### config.mk
export PLATFORM = ihp-sg13g2
export DESIGN_NAME = butterfly_result_serializer
export DESIGN_NICKNAME = d
export VERILOG_FILES = /design/src/rtl/butterfly_result_serializer.sv
export SDC_FILE = /design/constraint.sdc
export NUM_CORES = 1
export LEC_CHECK = 0
export ABC_AREA = 1
export BUFFER_PORTS_ARGS = -buffer_cell sg13g2_buf_2
export CAP_MARGIN = 25
export CORE_ASPECT_RATIO = 0.5
export CORE_MARGIN = 20
export CORE_UTILIZATION = 52
export CTS_BUF_LIST = sg13g2_buf_4
export CTS_CLUSTER_SIZE = 4
export DETAILED_ROUTE_END_ITERATION = 10
export PLACE_DENSITY_LB_ADDON = 0.25
export RECOVER_POWER = 25
export SLEW_MARGIN = 20
export SYNTH_ARGS = -nofsm -noshare
export SYNTH_HDL_FRONTEND = slang
export SYNTH_SLANG_ARGS = --single-unit
### constraint.sdc
create_clock -name i_clk -period 1.82 [get_ports i_clk]
set_input_delay 0.182 -clock i_clk [delete_from_list [all_inputs] [get_ports i_clk]]
set_output_delay 0.182 -clock i_clk [all_outputs]
set_load 0.02 [all_outputs]
### src/rtl/butterfly_result_serializer.sv
// Captures one butterfly2 result (four WORD_SIZE words) on i_valid and streams it to
// UART_TX one byte at a time over the start/done handshake, LSB byte of each word first.
module butterfly_result_serializer #(
  parameter int WORD_SIZE = 16
) (
  input  logic                 i_clk,
  input  logic                 i_rst,
  input  logic                 i_valid,
  input  logic [WORD_SIZE-1:0] i_out0_re,
  input  logic [WORD_SIZE-1:0] i_out0_im,
  input  logic [WORD_SIZE-1:0] i_out1_re,
  input  logic [WORD_SIZE-1:0] i_out1_im,
  input  logic                 i_TX_done,
  output logic                 o_TX_start,
  output logic [7:0]           o_TX_byte,
  output logic                 o_busy,
  output logic                 o_frame_done,
  output logic                 o_overrun
);

  localparam int BYTES_PER_WORD = WORD_SIZE / 8;
  localparam int NUM_BYTES      = 4 * BYTES_PER_WORD;
  localparam int IDX_W          = (NUM_BYTES > 1) ? $clog2(NUM_BYTES) : 1;
  localparam int FRAME_W        = 4 * WORD_SIZE;
  localparam logic [IDX_W-1:0] LAST_IDX = IDX_W'(NUM_BYTES - 1);

  typedef enum logic [1:0] {
    ST_IDLE,
    ST_SEND,
    ST_WAIT
  } state_e;

  state_e               state_q, state_d;
  logic [IDX_W-1:0]     byte_idx_q, byte_idx_d;
  logic [FRAME_W-1:0]   shadow_q, shadow_d;
  logic                 tx_start_q, tx_start_d;
  logic [7:0]           tx_byte_q, tx_byte_d;
  logic                 busy_q, busy_d;
  logic                 frame_done_q, frame_done_d;
  logic                 overrun_q, overrun_d;

  logic [7:0]           frame_bytes [NUM_BYTES];

  // Word k occupies shadow bits [k*WORD_SIZE +: WORD_SIZE], so byte k*BPW+j is a plain slice.
  always_comb begin
    for (int unsigned b = 0; b < NUM_BYTES; b++) begin
      frame_bytes[b] = shadow_d[8*b +: 8];
    end
  end

  always_comb begin
    state_d      = state_q;
    byte_idx_d   = byte_idx_q;
    shadow_d     = shadow_q;
    frame_done_d = 1'b0;
    overrun_d    = overrun_q;

    case (state_q)
      ST_IDLE: begin
        if (i_valid) begin
          shadow_d   = {i_out1_im, i_out1_re, i_out0_im, i_out0_re};
          byte_idx_d = '0;
          state_d    = ST_SEND;
        end
      end
      ST_SEND: begin
        if (i_valid) overrun_d = 1'b1;
        state_d = ST_WAIT;
      end
      ST_WAIT: begin
        if (i_valid) overrun_d = 1'b1;
        if (i_TX_done) begin
          if (byte_idx_q == LAST_IDX) begin
            state_d      = ST_IDLE;
            frame_done_d = 1'b1;
          end else begin
            byte_idx_d = byte_idx_q + IDX_W'(1);
            state_d    = ST_SEND;
          end
        end
      end
      default: state_d = ST_IDLE;
    endcase
  end

  // Outputs are decoded from the next state so they are registered yet still line up
  // with the state they describe (start high exactly during the SEND cycle).
  always_comb begin
    tx_start_d = 1'b0;
    tx_byte_d  = tx_byte_q;
    busy_d     = (state_d != ST_IDLE);
    if (state_d == ST_SEND) begin
      tx_start_d = 1'b1;
      tx_byte_d  = frame_bytes[byte_idx_d];
    end
  end

  always_ff @(posedge i_clk or posedge i_rst) begin
    if (i_rst) begin
      state_q      <= ST_IDLE;
      byte_idx_q   <= '0;
      shadow_q     <= '0;
      tx_start_q   <= 1'b0;
      tx_byte_q    <= '0;
      busy_q       <= 1'b0;
      frame_done_q <= 1'b0;
      overrun_q    <= 1'b0;
    end else begin
      state_q      <= state_d;
      byte_idx_q   <= byte_idx_d;
      shadow_q     <= shadow_d;
      tx_start_q   <= tx_start_d;
      tx_byte_q    <= tx_byte_d;
      busy_q       <= busy_d;
      frame_done_q <= frame_done_d;
      overrun_q    <= overrun_d;
    end
  end

  assign o_TX_start   = tx_start_q;
  assign o_TX_byte    = tx_byte_q;
  assign o_busy       = busy_q;
  assign o_frame_done = frame_done_q;
  assign o_overrun    = overrun_q;

endmodule

**Word-level counts from Yosys, hierarchy flattened**

Index checks and enable logic that the tools add are counted.

- Add/subtract/negate cells: 1
- Order comparisons: 1
- Equality and inequality tests: 4
- Multiplexer cells: 17
- Bitwise gates (word level): 1
- Reduce and logical (&&, ||, !) cells: 4

Operator list:

| kind | count |
|---|---|
| 64-bit 2-to-1 mux | 2 |
| 8-bit binary-select mux with 3-bit select | 1 |
| 8-bit 2-to-1 mux | 2 |
| 3-bit 2-to-1 mux | 3 |
| 2-bit one-hot mux with 3 select lines | 1 |
| 3-bit one-hot mux with 2 select lines | 1 |
| 1-bit 2-to-1 mux | 5 |
| 2-bit by 1-bit == test with 1-bit output (second input constant) | 2 |
| 4-bit greater-or-equal comparator (second input constant) | 1 |
| 2-bit 2-to-1 mux | 2 |
| 3-bit inverter with 4-bit output | 1 |
| 3-bit by 1-bit adder with 3-bit output (second input constant) | 1 |
| 3-bit == test (second input constant) | 1 |
| 2-bit == test (second input constant) | 1 |
| 2-bit logical NOT | 1 |
| 2-bit AND reduction | 1 |
| 2-bit nonzero test | 1 |
| 2-bit OR reduction | 1 |

- Flip-flop bits (word level): 81
- Input bits: 68
- Output and inout port bits: 12

**Depth between registers and ports, before layout**

Gate-level depths: netlist of run 1.

- Depth in word-level cells: 8
- Mapped depth: 12
- Depth with buffers taken out: 9

**Worst setup path before layout of run 1**

OpenSTA, ideal clock, no wires.

- Kind: register to register
- Start: register state_q[0]
- End: register tx_byte_q[7] (netlist: o_TX_byte[7])
- Setup time: 0.117 ns
- Arrival: 0.984 ns
- Required time: 1.703 ns
- Slack: 0.719 ns
- Stages on the path, launching flop included: 13
- Buffers on the path: 3
- Period minus slack after synthesis: 1.101 ns
- Cells stage by stage: dfrbpq_1 -> inv_4 -> nand3_1 -> buf_2 -> buf_8 -> buf_8 -> nand2b_1 -> nand2_1 -> nand2_2 -> nand3_1 -> nand3_1 -> nand3_1 -> nand2_1

- Word-level cells in the longest chain between the ends: 6
- Elaborated cells on any way between the ends: 13
- Classes of those cells: eq/ne (3); mux (8); bitwise (1); reduce/logical (1)

RTL lines:

| element | line | text |
|---|---|---|
| start, declared | 33 | `state_e state_q, state_d;` |
| start signal, assigned | 109 | `state_q <= state_d;` |
| 2-bit == test or 2-bit logical NOT (tied branches) | 58 | `case (state_q)` |
| 3-bit one-hot mux with 2 select lines | 58 |  |
| 3-bit inverter with 4-bit output (not written as such) | 94 | `tx_byte_d = frame_bytes[byte_idx_d];` |
| 8-bit binary-select mux with 3-bit select | 94 |  |
| 8-bit 2-to-1 mux (not written as such) (2 in a row) | 94 |  |
| end signal, assigned | 113 | `tx_byte_q <= tx_byte_d;` |
| end, declared | 37 | `logic [7:0] tx_byte_q, tx_byte_d;` |

Several ways; a longest one is shown, not always the timed one. The select of a mux whose other input is x is not followed.
A chain may end at the register's enable or synchronous reset.

**Final worst setup path of run 1**

- Start: register state_q[0]
- End: register tx_byte_q[3] (netlist: o_TX_byte[3])

Same word-level chain as after synthesis.

==> results of run 1 <==
==> flip-flops by register name (all words and copies together), names as in the netlist <==
signal and count:
o_overrun 1, o_busy 1, state_q 2, byte_idx_q 3, o_TX_byte 8, shadow_q 64
o_frame_done 1
==> through the flow <==
step / setup slack [ps] / cell area [sq um]
2_1_floorplan: 42.2 / 7840
5_1_grt: 126 / 8690
3_5_place_dp: 309 / 8440
3_3_place_gp: 293 / 8440
4_1_cts: 288 / 8690
6_report: 284 / 8690
==> kinds of logic after synthesis <==
| family | after synthesis | synth area share |
|---|---|---|
| and+or+nand+nor | 320 | 0.338 |
| buffers and inverters | 116 | 0.133 |
| DFF | 80 | 0.500 |
| AOI/OAI and AO/OA | 24 | 0.0292 |
==> final cells by class <==
class,count,area [sq um]
multi-input cells,344,2880
clock buffers,17,247
inverters,90,504
repair buffers,136,1140
flip-flops and latches,80,3920
fillers,809,5720
==> worst register-to-register path, stage by stage (launching register included) <==
cell      delay (ps)
dfrbpq_1         240
inv_4             50
nand3_1          280
buf_1            210
buf_1            170
nand2_1          120
buf_1            200
nand3_1          120
nand2_1           40
==> per-layer routing <==
metal   GRT usage  routed length, um  up-vias
Metal2      0.174               7410     1529
Metal1          -                  -     1929
Metal3      0.136               7240       37
Metal5          0                 15        -
Metal4          0                165        4
==> worst paths after layout <==
| path | from | end | slack, ps | depth (start not counted) |
|---|---|---|---|---|
| max in group asynchronous | i_rst | shadow_q[45] | 1170 | 4 |
| hold / removal | i_valid | o_overrun | 90 | 3 |
| hold reg to reg | o_overrun | o_overrun | 290 | 1 |
| setup / recovery | state_q[0] | o_TX_byte[3] | 280 | 8 |
| setup reg to reg | state_q[0] | o_TX_byte[3] | 280 | 8 |
| min in group asynchronous | i_rst | shadow_q[51] | 340 | 3 |
==> cells in the mapped netlist <==
cell      number  area share
nand2b_1      98        0.11
nor3_1         1      0.0012
a21oi_1        1      0.0012
inv_2          2      0.0019
buf_8         17       0.051
a21oi_2        2      0.0037
buf_16         1      0.0058
nand3_1       59       0.068
nand2_1      148        0.14
dfrbpq_1      80        0.50
nor2_1         4      0.0037
nor3_2         1      0.0021
nor2_2         3      0.0042
nor2b_1        1      0.0012
inv_4          2      0.0028
nand2_2        5      0.0069
o21ai_1       21       0.024
inv_1         86       0.060
buf_4          4      0.0074
buf_2          4      0.0046
==> power breakdown <==
part           internal [mW]  switching (mW)
registers               3.45           0.167
logic                  0.855            1.29
clock network          0.339           0.376
==> key figures, run 1 <==
Yosys
  – Seq/Total Area, Yosys: 0.500
  – #FFs+latches synth: 80
  – Mapped Area: 0.00784 sq mm
  – Syn avg cell area: 14.5 sq um
  – Synth warn: 1
  – Syn_nets: 608
  – Mapped Cells: 540
  – Distinct cell type count after synthesis: 20

Critical path
  – Crit path buf inv count: 4
  – Critical path cell sequence: inv_4 -> nand3_1 -> buf_1 -> buf_1 -> nand2_1 -> buf_1 -> nand3_1 -> nand2_1
  – Required time of the worst setup path: 2000 ps
  – Max incr delay on CP: 280 ps
  – Cell type group with the largest total delay on the critical path: buffers and inverters
  – CP max FO: 8
  – Startpoint types: register
  – Worst EP arrival: approximately 1700 ps
  – Worst Setup End Kind: register
  – Worst path most repeated cell: buf_1
  – Critical Path Slowest Stage Cell: nand3_1
  – Crit Path Class: register to register

Floorplan
  – DIE AREA: roughly 0.027 sq mm
  – # Taps: 0
  – Core Region: 0.0144 sq mm
  – Die height: 127 um
  – Starting Density: 0.544
  – Row count: 22
  – IO Pins: 80
  – Die width: 214 um

STA
  – Final period utilization: 0.844
  – Peak Freq: 0.651 GHz
  – Tmin final: about 1500 ps
  – # setup viols final: 0
  – RSZ-0062 raised after global routing: no
  – Max Slew Vio Count: 0
  – Pin slew with the least headroom to its limit: 322 ps
  – Clk_skew: 4.44 ps
  – Slew HR: 0.872
  – Max-fanout violation count: 1
  – Final Hold Viols: 0
  – Sum Neg Setup Slack: 0 ps
  – Worst hold margin: slightly below 90 ps

Global route
  – GRT Total Usage: 0.0763
  – Largest net degree at the start of global routing: 17
  – First-pass GRT wire length: 23100 um
  – Number of global-route vias before repair: 3800
  – GRT overflow: 0
  – Initial antenna violation count: 0

Final layout
  – Final Util: 0.603
  – Most frequent cells in the layout: nand2_1, nand2b_1, inv_1
  – Layout area overhead: 10.8%
  – Post-Layout Cell Count: between 600 and 700
  – Diode count: 0
  – Most common cell after layout, fill and taps aside: nand2_1
  – Final #Nets: approximately 740
  – Share of layout cells above drive strength 1: 0.171

Power and ir drop
  – Worst vdd ir: 21500 uV
  – Pwr per Cell Area: 745 mW/mm^2
  – Total Power: roughly 6.5 mW
  – Leakage: between 300 and 400 nW

CTS
  – TritonCTS clock tree: built
  – Root Driver: buf_4
  – Max Root-Sink Buffers: 2
  – Clock Sinks: 80
  – Cts repair resizes: 0
  – Postcts setup bufs: 0
  – Clock latency on the worst-skew pair: 300 ps
  – Clock Pin Slew Worst Setup and Hold Paths: 40 ps
  – Cts bufs inserted: 17
  – H-tree depth: 4
  – Hold_buf cts: 0

Placed design
  – Number of port buffers: 79
  – Gpl congestion: just over 0.5
  – Dpl hpwl: ~12000 um
  – Placed cell count: 650

Detailed routing
  – WL/cell: between 20 and 25 um
  – Post-Route WL: between 10000 and 15000 um
  – Vias post-DR: ~3500
  – Post-detailed-route count of antenna-violating nets: 0
  – # DRC: 0
  – Iter 0 DRT Violations: 115
  – Initial DRT Pass Iterations: 4
  – Via density: 5.25

Run status
  – Violated checks: max-fanout violations
  – Outcome: finished with violations

Job
  – Max Cap Viol: 0

Min path
  – Hold WC Path Type: input pin to register
Note: power is estimated with default switching activity, not from simulation.
==> run 2: changes to the inputs <==
==> constraint.sdc (replaced) <==
create_clock -name i_clk -period 1.4 [get_ports i_clk]
set_input_delay 0.14 -clock i_clk [delete_from_list [all_inputs] [get_ports i_clk]]
set_output_delay 0.14 -clock i_clk [all_outputs]
set_load 0.02 [all_outputs]
==> key figures, run 2 (synthesis results as in run 1) <==
Critical path
  – Critical path cell sequence: nor3_2 -> buf_2 -> buf_8 -> buf_16 -> buf_1 -> nand2b_1 -> nand2_1 -> nand2_1 -> nand3_1 -> nand3_1 -> nand3_1 -> nand2_1
  – Critical Path Slowest Stage Cell: dfrbpq_2
  – Cell type group with the largest total delay on the critical path: simple AND/OR/NAND/NOR gates
  – FF-to-FF path depth: 12 (+4)
  – Crit path buf inv count: 4 (unchanged)
  – Crit Path Class: register to register
  – R2R Setup Slk: 70 ps (-210 ps)
  – Startpoint types: register
  – Worst EP arrival: 1500 ps (-220 ps)
  – Required time of the worst setup path: 1570 ps (-430 ps)
  – Max incr delay on CP: 210 ps (-70 ps)
  – CP max FO: 8 (unchanged)
  – Reg-to-reg endpoint: o_TX_byte[6]
  – Worst Setup End Kind: register
  – Worst reg2reg startpoint: state_q[0]

Detailed routing
  – Vias post-DR: 3538 (+1.1%)
  – Iter 0 DRT Violations: 165 (+43%)
  – Post-Route WL: 15400 um (+3.8%)
  – Wire length on Metal3: 7340 um (+1.5%)
  – # DRC: 0 (unchanged)
  – Via density: 5.26 (+0.36%)
  – WL/cell: 22.9 um (+3.0%)
  – Initial DRT Pass Iterations: 4 (unchanged)
  – Metal4 WL: 254 um (+54%)
  – DRT Metal2 WL: 7770 um (+4.8%)
  – Post-detailed-route count of antenna-violating nets: 0 (unchanged)

CTS
  – Max Root-Sink Buffers: 2 (unchanged)
  – Clock Pin Slew Worst Setup and Hold Paths: 50 ps (about the same)
  – H-tree depth: 4 (unchanged)
  – Root Driver: buf_4
  – Clock latency on the worst-skew pair: 290 ps (about the same)
  – Clock Sinks: 80 (unchanged)
  – Cts bufs inserted: 17 (unchanged)
  – TritonCTS clock tree: built

Placed design
  – Dpl hpwl: 12300 um (+0.93%)
  – Gpl congestion: 0.506 (-0.76%)
  – Number of port buffers: 79 (unchanged)
  – Placed cell count: 649 (-0.15%)

Floorplan
  – Row count: 22 (unchanged)
  – # Taps: 0 (unchanged)
  – Die height: 127 um (unchanged)
  – Die width: 214 um (unchanged)
  – DIE AREA: 0.0271 sq mm (unchanged)
  – IO Pins: 80 (unchanged)
  – Core Region: 0.0144 sq mm (unchanged)
  – Starting Density: 0.544 (unchanged)

STA
  – Tmin final: 1330 ps (-208 ps)
  – Peak Freq: 0.753 GHz (+16%)
  – Max-fanout violation count: 1 (unchanged)
  – Max Slew Vio Count: 0 (unchanged)
  – Pin slew with the least headroom to its limit: 249 ps (-73.0 ps)
  – RSZ-0062 raised after global routing: yes
  – Slew HR: 0.901 (+0.0291)
  – Final period utilization: 0.949 (+0.105)
  – Final Hold Viols: 0 (unchanged)
  – Clk_skew: 5.96 ps (+1.52 ps)
  – Sum Neg Setup Slack: 0 ps (unchanged)
  – # setup viols final: 0 (unchanged)

Global route
  – Number of global-route vias before repair: 3763 (-0.97%)
  – GRT Total Usage: 0.0771 (+0.000839)
  – First-pass GRT wire length: 23800 um (+2.9%)
  – Largest net degree at the start of global routing: 17 (unchanged)
  – Initial antenna violation count: 0 (unchanged)
  – GRT overflow: 0 (unchanged)

Min path
  – Hold Crit Endpoint: state_q[1]
  – Hold WC Path Type: input pin to register
  – Hold Crit Start: i_TX_done
  – Hold path cells: 2 (-1)

Power and ir drop
  – Clock Power Share: 0.108 (-0.003)
  – Gate power share: 0.349 (+0.018)
  – Total Power: 8.67 mW (+34%)
  – Worst vdd ir: 35900 uV (+67%)
  – Sequential power share: 0.543 (-0.016)
  – Net Sw Frac: 0.283 (about the same)
  – Pwr per Cell Area: 974 mW/mm^2 (+31%)
  – Sw Pwr: 2.45 mW (+34%)
  – P_int: 6.22 mW (+34%)
  – Leakage: 395 nW (-0.62%)

Final layout
  – Area occupied by multi-input gates: 0.00289 sq mm (+0.50%)
  – Most common cell after layout, fill and taps aside: nand2_1
  – Diode count: 0 (unchanged)
  – Reg area: 0.00392 sq mm (about the same)
  – Final #Nets: 742 (+0.68%)
  – Max reg flops: 64 (unchanged)
  – Top reg by flops: shadow_q
  – Layout area overhead: 13.5%
  – Most frequent cells in the layout: nand2_1, nand2b_1, buf_2
  – Fill count: 779 (-3.7%)
  – Share of layout cells above drive strength 1: 0.214 (+0.0434)
  – Post-Layout Cell Count: 672 (+0.75%)

Run status
  – Outcome: finished with violations
  – Violated checks: max-fanout violations

Job
  – Max Cap Viol: 0 (unchanged)
run 2: changes by cell type in the layout (fill, tap and decap cells not counted):
cell	delta
buf_1	-20
buf_2	+15
buf_4	+6
buf_8	+3
dfrbpq_1	-2
dfrbpq_2	+2
nand2_1	-2
nand2_2	+2
buf_16	+1
nor3_1	-1
nor3_2	+1
run 2: final cells by class:
| type | count | area share |
|---|---|---|
| flip-flops and latches | 80 | 0.441 |
| multi-input cells | 344 | 0.325 |
| repair buffers | 141 | 0.150 |
| inverters | 90 | 0.0567 |
| clock buffers | 17 | 0.0277 |
run 2: worst reg2reg max path, stage by stage, from the launching register on:
cell,delay (ps)
dfrbpq_2,210
nor3_2,130
buf_2,130
buf_8,100
buf_16,80
buf_1,100
nand2b_1,80
nand2_1,60
nand2_1,70
nand3_1,60
nand3_1,80
nand3_1,60
nand2_1,50
run 2: power groups by stage:
stage / registers (mW) / logic [mW] / clock network, mW
after floorplan: 4.75 / 2.25 / 0
after global placement: 4.71 / 2.81 / 0
after detailed placement: 4.73 / 2.86 / 0
after CTS: 4.70 / 2.88 / 0.956
after global routing: 4.76 / 3.37 / 1.03
final: 4.71 / 3.03 / 0.938
run 2: stage by stage:
| step | util | hold WS [ps] | setup slack, ps | instance area, sq um |
|---|---|---|---|---|
| 2_1_floorplan | - | 234 | 299 | 7840 |
| 3_3_place_gp | 0.591 | 275 | -15.0 | 8510 |
| 3_5_place_dp | 0.591 | 278 | -40.7 | 8510 |
| 4_1_cts | 0.608 | 31.2 | -19.5 | 8770 |
| 5_1_grt | 0.618 | 23.8 | -40.0 | 8900 |
| 6_report | 0.618 | 45.4 | 71.9 | 8900 |
run 2: worst max-delay path by stage:
stage,from,to,slack (ps),cells past startpoint
after detailed placement,state_q[1],o_TX_byte[2],-40,10
after global placement,state_q[1],o_TX_byte[3],-10,10
after global routing,state_q[0],o_TX_byte[5],-40,12
final,state_q[0],o_TX_byte[6],70,12
after floorplan,state_q[0],o_TX_byte[7],300,12
after CTS,state_q[0],o_TX_byte[7],-20,11
run 2: what timing repair did:
action | 4_1_cts | 5_1_grt
endpoints found under the setup margin | 8 | 8
hold buffers | 0 | 0
pin swaps | 1 | 10
setup buffers | 1 | 6
gates resized for setup | 0 | 27
run 2: per-layer routing:
layer,share of wire,vias up,track usage
Metal5,0.0015,-,0
Metal3,0.48,40,0.135
Metal2,0.50,1556,0.178
Metal1,-,1940,-
Metal4,0.017,2,0
==> run 3: changes to the inputs <==
--- a/config.mk
+++ b/config.mk
@@ -8,7 +8,7 @@
 export ABC_AREA = 1
 export BUFFER_PORTS_ARGS = -buffer_cell sg13g2_buf_2
 export CAP_MARGIN = 25
-export CORE_ASPECT_RATIO = 0.5
+export CORE_ASPECT_RATIO = 0.6
 export CORE_MARGIN = 20
 export CORE_UTILIZATION = 52
 export CTS_BUF_LIST = sg13g2_buf_4
==> key figures, run 3 (synthesis results as in run 1) <==
Power and ir drop
  – Sw Pwr: 2.51 mW (+2.5%)
  – Clock Power Share: 0.106 (-0.002)
  – Leakage: 371 nW (-6.2%)
  – Worst vdd ir: 21300 uV (-41%)
  – Gate power share: 0.360 (+0.011)
  – Pwr per Cell Area: 963 mW/mm^2 (-1.1%)
  – P_int: 6.30 mW (+1.2%)
  – Net Sw Frac: 0.285 (+0.00248)
  – Sequential power share: 0.534 (-0.009)

Detailed routing
  – Via density: 5.32 (+1.0%)
  – Iter 0 DRT Violations: 165 (unchanged)
  – Post-Route WL: 16100 um (+4.9%)
  – # DRC: 0 (unchanged)
  – Initial DRT Pass Iterations: 4 (unchanged)
  – Post-detailed-route count of antenna-violating nets: 0 (unchanged)
  – WL/cell: 23.3 um (+1.8%)
  – Vias post-DR: 3681 (+4.0%)

Floorplan
  – Die width: 199 um (-7.1%)
  – IO Pins: 80 (unchanged)
  – Starting Density: 0.547 (+0.00317)
  – DIE AREA: 0.0268 sq mm (-1.0%)
  – Core Region: 0.0143 sq mm (-0.58%)
  – # Taps: 0 (unchanged)
  – Die height: 135 um (+6.5%)
  – Row count: 24 (+9.1%)

Global route
  – Initial antenna violation count: 0 (unchanged)
  – Largest net degree at the start of global routing: 17 (unchanged)
  – First-pass GRT wire length: 25000 um (+5.1%)
  – GRT overflow: 0 (unchanged)
  – GRT Total Usage: 0.0830 (+0.00584)
  – Number of global-route vias before repair: 3887 (+3.3%)

STA
  – Max-fanout violation count: 1 (unchanged)
  – Sum Neg Setup Slack: 0 ps (unchanged)
  – Peak Freq: 0.763 GHz (+1.4%)
  – RSZ-0062 raised after global routing: yes
  – Pin slew with the least headroom to its limit: 242 ps (-6.36 ps)
  – Slew HR: 0.903 (+0.00254)
  – # setup viols final: 0 (unchanged)
  – Final Hold Viols: 0 (unchanged)
  – Final period utilization: 0.936 (-0.0127)
  – Max Slew Vio Count: 0 (unchanged)
  – Tmin final: 1310 ps (-17.7 ps)
  – Clk_skew: 4.69 ps (-1.27 ps)

Run status
  – Outcome: finished with violations
  – Violated checks: max-fanout violations

Final layout
  – Most common cell after layout, fill and taps aside: nand2_1
  – Design Area, Final: 0.00914 sq mm (+2.7%)
  – Layout area overhead: 16.5%
  – Top reg by flops: shadow_q
  – Final #Nets: 762 (+2.7%)
  – Max reg flops: 64 (unchanged)
  – Final Util: 0.638 (+0.0202)
  – Post-Layout Cell Count: 692 (+3.0%)
  – Share of layout cells above drive strength 1: 0.220 (+0.00537)
  – Most frequent cells in the layout: nand2_1, nand2b_1, buf_2
  – Diode count: 0 (unchanged)

Placed design
  – Gpl congestion: 0.513 (+1.4%)
  – Dpl hpwl: 13100 um (+6.4%)
  – Placed cell count: 665 (+2.5%)
  – Dpl cell area: 0.00865 sq mm (+1.7%)
  – Number of port buffers: 79 (unchanged)

Critical path
  – Critical path cell sequence: buf_8 -> inv_4 -> nand3_1 -> buf_4 -> buf_4 -> buf_1 -> nand2b_1 -> o21ai_1 -> nand2_1 -> nand3_1 -> nand3_1 -> nand3_1 -> nand2_1
  – FF-to-FF path depth: 13 (+1)
  – Worst Setup End Kind: register
  – Crit Path Class: register to register
  – Max incr delay on CP: 210 ps (about the same)
  – Startpoint types: register
  – Crit path from: state_q[1]
  – Worst reg2reg startpoint: state_q[1]
  – Reg-to-reg endpoint: o_TX_byte[4]
  – Crit path buf inv count: 5 (+1)
  – Critical Path Slowest Stage Cell: dfrbpq_2
  – Worst path most repeated cell: nand3_1
  – Stages on worst setup path: 13 (+1)
  – Cell type group with the largest total delay on the critical path: buffers and inverters
  – Worst EP arrival: 1480 ps (-20 ps)
  – Crit path to: o_TX_byte[4]
  – R2R Setup Slk: 90 ps (+20 ps)
  – Required time of the worst setup path: 1570 ps (about the same)
  – CP max FO: 8 (unchanged)

CTS
  – Max Root-Sink Buffers: 2 (unchanged)
  – Hold_buf cts: 0 (unchanged)
  – TritonCTS clock tree: built
  – Root Driver: buf_4
  – Clock Sinks: 80 (unchanged)
  – Clock latency on the worst-skew pair: 290 ps (about the same)
  – Cts bufs inserted: 17 (unchanged)
  – H-tree depth: 4 (unchanged)
  – Clock Pin Slew Worst Setup and Hold Paths: 40 ps (about the same)

Job
  – Max Cap Viol: 0 (unchanged)

Min path
  – Hold path cells: 2 (unchanged)
  – Hold WC Path Type: input pin to register
run 3: timing repair:
item	CTS	global route
setup buffers	1	9
setup endpoints to repair	8	8
resized for setup	5	31
pin swaps	1	12
run 3: final cells by class:
cell class,instances,area [sq um]
clock buffers,17,247
fillers,794,5190
inverters,90,504
multi-input cells,344,2920
flip-flops and latches,80,3920
repair buffers,161,1550
run 3: worst min-delay path by stage:
| stage | from | to | slack [ps] |
|---|---|---|---|
| 6_report | i_TX_done | state_q[1] | 50 |
| 5_1_grt | i_TX_done | state_q[1] | 30 |
| 4_1_cts | i_valid | o_overrun | 40 |
| 3_5_place_dp | o_overrun | o_overrun | 280 |
| 3_3_place_gp | o_overrun | o_overrun | 270 |
| 2_1_floorplan | i_TX_done | state_q[1] | 230 |
run 3: power by group through the flow:
stage | Clock [mW] | Combinational [mW] | Sequential, mW
after global placement | 0 | 2.87 | 4.72
after CTS | 0.954 | 2.98 | 4.71
after detailed placement | 0 | 2.94 | 4.74
after floorplan | 0 | 2.25 | 4.75
final | 0.935 | 3.17 | 4.70
after global routing | 1.04 | 3.54 | 4.76
run 3: metrics by stage:
step                      setup slack [ps]  hold WS [ps]  power (mW)
after global placement                74.0           274        7.58
after detailed placement              -213           276        7.69
after floorplan                        299           234        7.00
final                                 89.6          53.8        8.81
after global routing                 -24.5          27.6        9.34
after CTS                             2.90          39.7        8.65
run 3: layer usage:
metal	GRT usage	routed length (um)	vias to the layer above
Metal5	0	0	-
Metal2	0.190	7810	1632
Metal4	0.000344	409	0
Metal1	-	-	1981
Metal3	0.147	7920	68
